[src/rtl/bcd_bin_conv.sv]
// Sequential packed-BCD to binary converter (reverse double-dabble).
// One result bit per clock; start/done handshake with a fixed BIN_W-cycle latency.
module bcd_bin_conv #(
    parameter int DIGITS = 3,
    parameter int BIN_W  = 10
) (
    input  logic                  clk,
    input  logic                  rst,
    input  logic                  start,
    input  logic [4*DIGITS-1:0]   bcd,
    output logic                  busy,
    output logic                  done,
    output logic [BIN_W-1:0]      bin,
    output logic                  err
);

    localparam int DW = 4 * DIGITS;
    localparam int CW = $clog2(BIN_W + 1);

    localparam logic [0:0] IDLE = 1'b0;
    localparam logic [0:0] CONV = 1'b1;

    function automatic longint unsigned pow10(input int n);
        longint unsigned p;
        p = 1;
        for (int i = 0; i < n; i++) p = p * 10;
        return p;
    endfunction

    // The largest DIGITS-digit decimal value must fit in BIN_W bits.
    generate
        if ((64'd1 << BIN_W) <= (pow10(DIGITS) - 64'd1)) begin : g_width_check
            $error("bcd_bin_conv: BIN_W too small for DIGITS");
        end
    endgenerate

    logic [0:0]       state;
    logic [DW-1:0]    d;
    logic [BIN_W-1:0] b;
    logic [CW-1:0]    cnt;
    logic             invalid;

    logic [DW-1:0]    d_shift;
    logic [DW-1:0]    d_corr;
    logic [BIN_W-1:0] b_shift;
    logic             bcd_bad;

    // Shift {d,b} right one bit, then pull each shifted digit >=8 down by 3.
    always_comb begin
        d_shift = {1'b0, d[DW-1:1]};
        b_shift = {d[0], b[BIN_W-1:1]};
        d_corr  = d_shift;
        for (int i = 0; i < DIGITS; i++) begin
            if (d_shift[4*i+3]) d_corr[4*i +: 4] = d_shift[4*i +: 4] - 4'd3;
        end
    end

    always_comb begin
        bcd_bad = 1'b0;
        for (int i = 0; i < DIGITS; i++) begin
            if (bcd[4*i +: 4] > 4'd9) bcd_bad = 1'b1;
        end
    end

    always_ff @(posedge clk) begin
        if (rst) begin
            state   <= IDLE;
            busy    <= 1'b0;
            done    <= 1'b0;
            bin     <= '0;
            err     <= 1'b0;
            d       <= '0;
            b       <= '0;
            cnt     <= '0;
            invalid <= 1'b0;
        end else begin
            done <= 1'b0;
            case (state)
                IDLE: begin
                    if (start) begin
                        d       <= bcd;
                        b       <= '0;
                        invalid <= bcd_bad;
                        cnt     <= '0;
                        busy    <= 1'b1;
                        state   <= CONV;
                    end
                end
                CONV: begin
                    d   <= d_corr;
                    b   <= b_shift;
                    cnt <= cnt + 1'b1;
                    if (cnt == CW'(BIN_W - 1)) begin
                        bin   <= invalid ? '0 : b_shift;
                        err   <= invalid;
                        done  <= 1'b1;
                        busy  <= 1'b0;
                        state <= IDLE;
                    end
                end
                default: begin
                    state <= IDLE;
                    busy  <= 1'b0;
                end
            endcase
        end
    end

endmodule

[config.mk]
export PLATFORM = ihp-sg13g2
export DESIGN_NAME = bcd_bin_conv
export DESIGN_NICKNAME = d
export VERILOG_FILES = /design/src/rtl/bcd_bin_conv.sv
export SDC_FILE = /design/constraint.sdc
export NUM_CORES = 1
export LEC_CHECK = 0
export BUFFER_PORTS_ARGS = -buffer_cell sg13g2_buf_4
export CAP_MARGIN = 20
export CELL_PAD_IN_SITES_DETAIL_PLACEMENT = 0
export CELL_PAD_IN_SITES_GLOBAL_PLACEMENT = 1
export CORE_MARGIN = 20
export CORE_UTILIZATION = 40
export CTS_BUF_LIST = sg13g2_buf_8
export CTS_CLUSTER_DIAMETER = 200
export DETAILED_ROUTE_END_ITERATION = 12
export PLACE_DENSITY = 0.82
export SYNTH_ARGS = -nofsm -noshare
export SYNTH_HDL_FRONTEND = slang
export SYNTH_SLANG_ARGS = --single-unit
[constraint.sdc]
create_clock -name clk -period 1.9 [get_ports clk]
set_input_delay 0.095 -clock clk [delete_from_list [all_inputs] [get_ports clk]]
set_output_delay 0.095 -clock clk [all_outputs]
set_load 0.05 [all_outputs]
# After elaboration in Yosys (flattened, before gate mapping)
# Cells that the tools add are included.
classes:
  muxes: 19
  bitwise: 1
  n_lt_le_gt_ge: 3
  n_addsub: 3
  reduce_logical: 4
  n_eq_ne: 3
op_table:
  columns: ["operator", "count"]
  rows:
  - ["12-bit one-hot mux with 2 select lines", 1]
  - ["10-bit two-way mux", 2]
  - ["10-bit one-hot mux with 2 select lines", 1]
  - ["4-bit greater-than comparator (second input constant)", 3]
  - ["12-bit two-way mux", 1]
  - ["4-bit two-way mux", 3]
  - ["1-bit two-way mux", 8]
  - ["4-bit one-hot mux with 2 select lines", 1]
  - ["4-bit by 2-bit subtractor with 4-bit output (second input constant)", 2]
  - ["2-bit AND reduction", 3]
  - ["4-bit by 1-bit adder with 4-bit output (second input constant)", 1]
  - ["4-bit == test (second input constant)", 1]
  - ["1-bit one-hot mux with 2 select lines", 2]
  - ["2-bit by 1-bit != test with 1-bit output (second input constant)", 1]
  - ["2-bit != test (second input constant)", 1]
  - ["2-bit OR reduction", 1]
  - ["1-bit NOT", 1]
totals:
  inputBits: 15
  reg_bits: 41
  word_cells: 42
  output_inout_bits: 13

# Logic depth before layout (Yosys ltp)
logic_depth:
  word_depth: 4
  depth_mapped: 6
  mapped_depth_nobuf: 3

# Worst setup path after synthesis
# No wires, ideal clock.
synth_path:
  path_type: "reg-to-reg"
  from: "register state"
  to: "register bin[4]"
  t_required_ns: 1.772
  period_less_slack_ns: 0.858
  slack_ns: 1.042
  path_stages_with_launch: 7
  arrival_time_ns: 0.730
  n_path_buf: 3
  setup_time_ns: 0.128
  path_cell_list: "dfrbpq_1 > buf_8 > nand3b_1 > buf_4 > buf_8 > or4_1 > o21ai_1"
synth_via:
  elab_chain_cells: 1
synth_rtl:
  columns: ["element", "line", "rtl"]
  rows:
  - ["from (decl)", "37", "logic [0:0] state;"]
  - ["from (signal assigned)", "67", "state <= IDLE;"]
  - ["from (signal assigned)", "86", "state <= CONV;"]
  - ["from (signal assigned)", "98", "state <= IDLE;"]
  - ["2-bit AND reduction (no source line)", null, null]
  - ["to (signal assigned)", "94", "bin <= invalid ? '0 : b_shift;"]
  - ["to (decl)", "13", "output logic [BIN_W-1:0] bin,"]
# No other way between the ends.
# A chain may end at the register's enable or synchronous reset.

# Final worst setup path
layout_path:
  from: "register cnt[0]"
  to: "register bin[5]"
layout_via:
  elab_chain_cells: 2
layout_rtl:
  columns: ["element", "line", "rtl"]
  rows:
  - ["from (decl)", "40", "logic [CW-1:0] cnt;"]
  - ["from (signal assigned)", "92", "cnt <= cnt + 1'b1;"]
  - ["4-bit == test", "93", "if (cnt == CW'(BIN_W - 1)) begin"]
  - ["2-bit AND reduction (no source line)", null, null]
# No other way between the ends.

==> impl_metrics.sql <==
INSERT INTO impl_metrics (metric_group, metric, value, unit) VALUES
('run_status', 'run_status', 'complete, no violations', ''),
('logic_synthesis', 'largest_cells_by_area_after_synthesis', 'sg13g2_dfrbpq_1, sg13g2_nor2_1, sg13g2_o21ai_1', ''),
('clock_tree', 'postCtsSetupBuffers', '0', ''),
('clock_tree', 'cts-hold-fix-buffers', '0', ''),
('timing', 'finalMaxSlewViolations', '0', ''),
('final_layout', 'drive_above_1_share', '0.122', ''),
('timing', 'min_period_over_period', '0.601', ''),
('drt', 'drt_iter0_drc', '57', ''),
('place', 'global_placement_routability_congestion', '0.498', ''),
('timing', 'worst_case_hold_slack', '60.0', 'ps'),
('drt', 'routed_wire_length_on_metal4', '76', 'um'),
('setup_path', 'critical_path.max_fanout', '8', ''),
('power', 'worst_ir_drop_vdd', '1.91', 'mV'),
('logic_synthesis', 'yosysWarnings', '1', ''),
('grt', 'grt_usage', '0.0499', ''),
('grt', 'first_pass_grt_wire_length', '10.6', 'mm'),
('setup_path', 'timing.rr.start', 'cnt[0]', ''),
('drt', 'post-route-drc-count', '0', ''),
('logic_synthesis', 'post_synth_inst_count', '225', ''),
('clock_tree', 'cts_tree', 'done', ''),
('drt', 'wl', '6.44', 'mm'),
('timing', 'timing.slew.headroom', '0.908', ''),
('logic_synthesis', 'yosys_register_bits', '40', ''),
('setup_path', 'arrival', '1190', 'ps'),
('clock_tree', 'ctsHtreeMaxLevel', '3', ''),
('drt', 'detailroute.wirelength.metal3', '2.95', 'mm'),
('drt', 'vias', '1705', ''),
('hold_path', 'min_path_type', 'input pin to flip-flop', ''),
('timing', 'setup_viol', '0', ''),
('drt', 'via_per_inst', '5.61', ''),
('floorplan', 'nWellTaps', '0', ''),
('timing', 'rsz0062_at_grt', 'no', ''),
('setup_path', 'crit_path_start_kind', 'flip-flop', ''),
('clock_tree', 'cts.root.buffer_cell', 'sg13g2_buf_8', ''),
('floorplan', 'x_dimension_of_the_die', '137', 'um'),
('grt', 'grt_pass1_vias', '1793', ''),
('place', 'buffer_ports.inserted', '27', ''),
('setup_path', 'r2r_end', 'bin[5]', ''),
('setup_path', 'setup.worst_path.class', 'flip-flop to flip-flop', ''),
('final_layout', 'final_nets', '321', ''),
('grt', 'grt_start_max_net_pins', '9', ''),
('setup_path', 'end_kind', 'flip-flop', ''),
('clock_tree', 'numClockSinks', '40', ''),
('drt', 'first_pass_iters', '4', ''),
('setup_path', 'worst-endpoint-required', '1940', 'ps'),
('floorplan', 'initial_core_util', '0.413', ''),
('logic_synthesis', 'syn_avg_cell_area', '16.8', 'sq um'),
('hold_path', 'min_to', 'err', ''),
('timing', 'skew', '3.04', 'ps'),
('flow_run', 'drv_cap', '0', ''),
('timing', 'timing.final.crit_period', '1140', 'ps'),
('floorplan', 'fp.dieArea', '18900', 'sq um'),
('timing', 'fmax', '0.875', 'GHz'),
('power', 'static-leakage-power', '299', 'nW'),
('final_layout', 'antenna_cells', '0', ''),
('grt', 'globalRoute.totalOverflow', '0', ''),
('floorplan', 'core-area', '9160', 'sq um'),
('floorplan', 'top_level_ports', '28', ''),
('hold_path', 'worstHoldStart', 'rst', ''),
('place', 'post-place-cells', '295', ''),
('drt', 'route.layer.metal2.wl', '3.41', 'mm'),
('drt', 'routedWlPerCell', '21.2', 'um'),
('clock_tree', 'clk_latency', '170', 'ps'),
('logic_synthesis', 'yosys.area.top_type_share', '0.517', ''),
('grt', 'antenna_found_initial', '0', ''),
('timing', 'worst_slew_pin_slew', '230', 'ps'),
('clock_tree', 'numCtsBuffers', '9', ''),
('logic_synthesis', 'syn-cell-area', '3790', 'sq um'),
('final_layout', 'final_cells', '304', ''),
('logic_synthesis', 'synth_seq_area_share', '0.517', ''),
('timing', 'setup_total_negative_slack', '0', 'ps');
## layout make-up
type                       count  area (sq um)
clock buffer                   9           212
timing repair buffer          48           544
fill                         554          4520
tie                           40           290
inverter                       6          32.7
multi-input combinational    161          1610
sequential                    40          1960
## flip-flops by register name, summed over array words and instances (netlist names)
register	cells
d	12
err	1
busy	1
cnt	4
bin	10
invalid	1
b	9
state	1
done	1
## per-stage QoR
stage | power (mW) | setup WS [ps] | util | instance area, sq um
2_1_floorplan | 1.29 | 1040 | - | 4070
6_report | 1.89 | 758 | 0.507 | 4640
5_1_grt | 1.95 | 649 | 0.507 | 4640
3_5_place_dp | 1.33 | 769 | 0.484 | 4430
3_3_place_gp | 1.33 | 795 | 0.484 | 4430
4_1_cts | 1.90 | 757 | 0.507 | 4640
## worst max path at each step
stage / start / to / slack [ps] / depth (start not counted)
global route: cnt[0] / bin[5] / 650 / 5
floorplan: state / bin[4] / 1040 / 6
global placement: cnt[0] / bin[2] / 800 / 5
finish: cnt[0] / bin[5] / 760 / 5
detailed placement: cnt[0] / bin[5] / 770 / 5
CTS: cnt[0] / bin[5] / 760 / 5
## layout by cell type (no fill, tap or decap), drive strengths merged
cell	instances
buf	57
dfrbpq	40
tiehi	40
nor2	24
o21ai	18
nand2b	17
a21oi	14
nand2	12
nor2b	11
nor3	10
or4	10
a22oi	9
mux2	8
inv	6
and2	6
nor4	4
nand3	4
and4	3
xor2	2
or3	2
nand4	2
a221oi	2
or2	1
nand3b	1
a21o	1
## critical path, stage by stage (launching register included)
cell             delay, ps
sg13g2_dfrbpq_1        220
sg13g2_nand3b_1        210
sg13g2_buf_1           170
sg13g2_nor2_2          120
sg13g2_buf_1           190
sg13g2_o21ai_1         100
## power by group
part           total (mW)  internal [mW]  switching (mW)
Combinational       0.131         0.0605          0.0701
Clock               0.564          0.347           0.217
Sequential           1.19           1.17          0.0181
Total                1.89           1.58           0.305
## cell usage after synthesis
cell type and instances:
sg13g2_or3_1 2, sg13g2_nor2b_1 11, sg13g2_inv_1 6, sg13g2_nand3b_1 1, sg13g2_nor3_1 10, sg13g2_a221oi_1 2
sg13g2_a22oi_1 9, sg13g2_buf_2 3, sg13g2_or4_1 10, sg13g2_buf_8 2, sg13g2_buf_1 9, sg13g2_nand2b_1 17
sg13g2_nand4_1 2, sg13g2_tiehi 1, sg13g2_nand2_1 12, sg13g2_nand3_1 4, sg13g2_xor2_1 2, sg13g2_o21ai_1 18
sg13g2_nor4_1 4, sg13g2_buf_4 3, sg13g2_nor2_1 23, sg13g2_dfrbpq_1 40, sg13g2_mux2_1 8, sg13g2_or2_1 1
sg13g2_a21oi_1 14, sg13g2_a21o_1 1, sg13g2_nor2_2 1, sg13g2_and2_1 6, sg13g2_and4_1 3
## logic make-up after synthesis
logic type	share of synthesized area
other cells	0.00192
buf+inv	0.0570
simple gates	0.264
compound gates	0.113
xor+xnor	0.00766
mux	0.0383
flops	0.517
## routing by layer
layer | part of all wire | up-vias | GRT usage
Metal5 | 0 | - | 0
Metal4 | 0.012 | 0 | 0
Metal3 | 0.46 | 19 | 0.0819
Metal2 | 0.53 | 745 | 0.122
Metal1 | - | 941 | -
(Power assumes the default switching activity.)
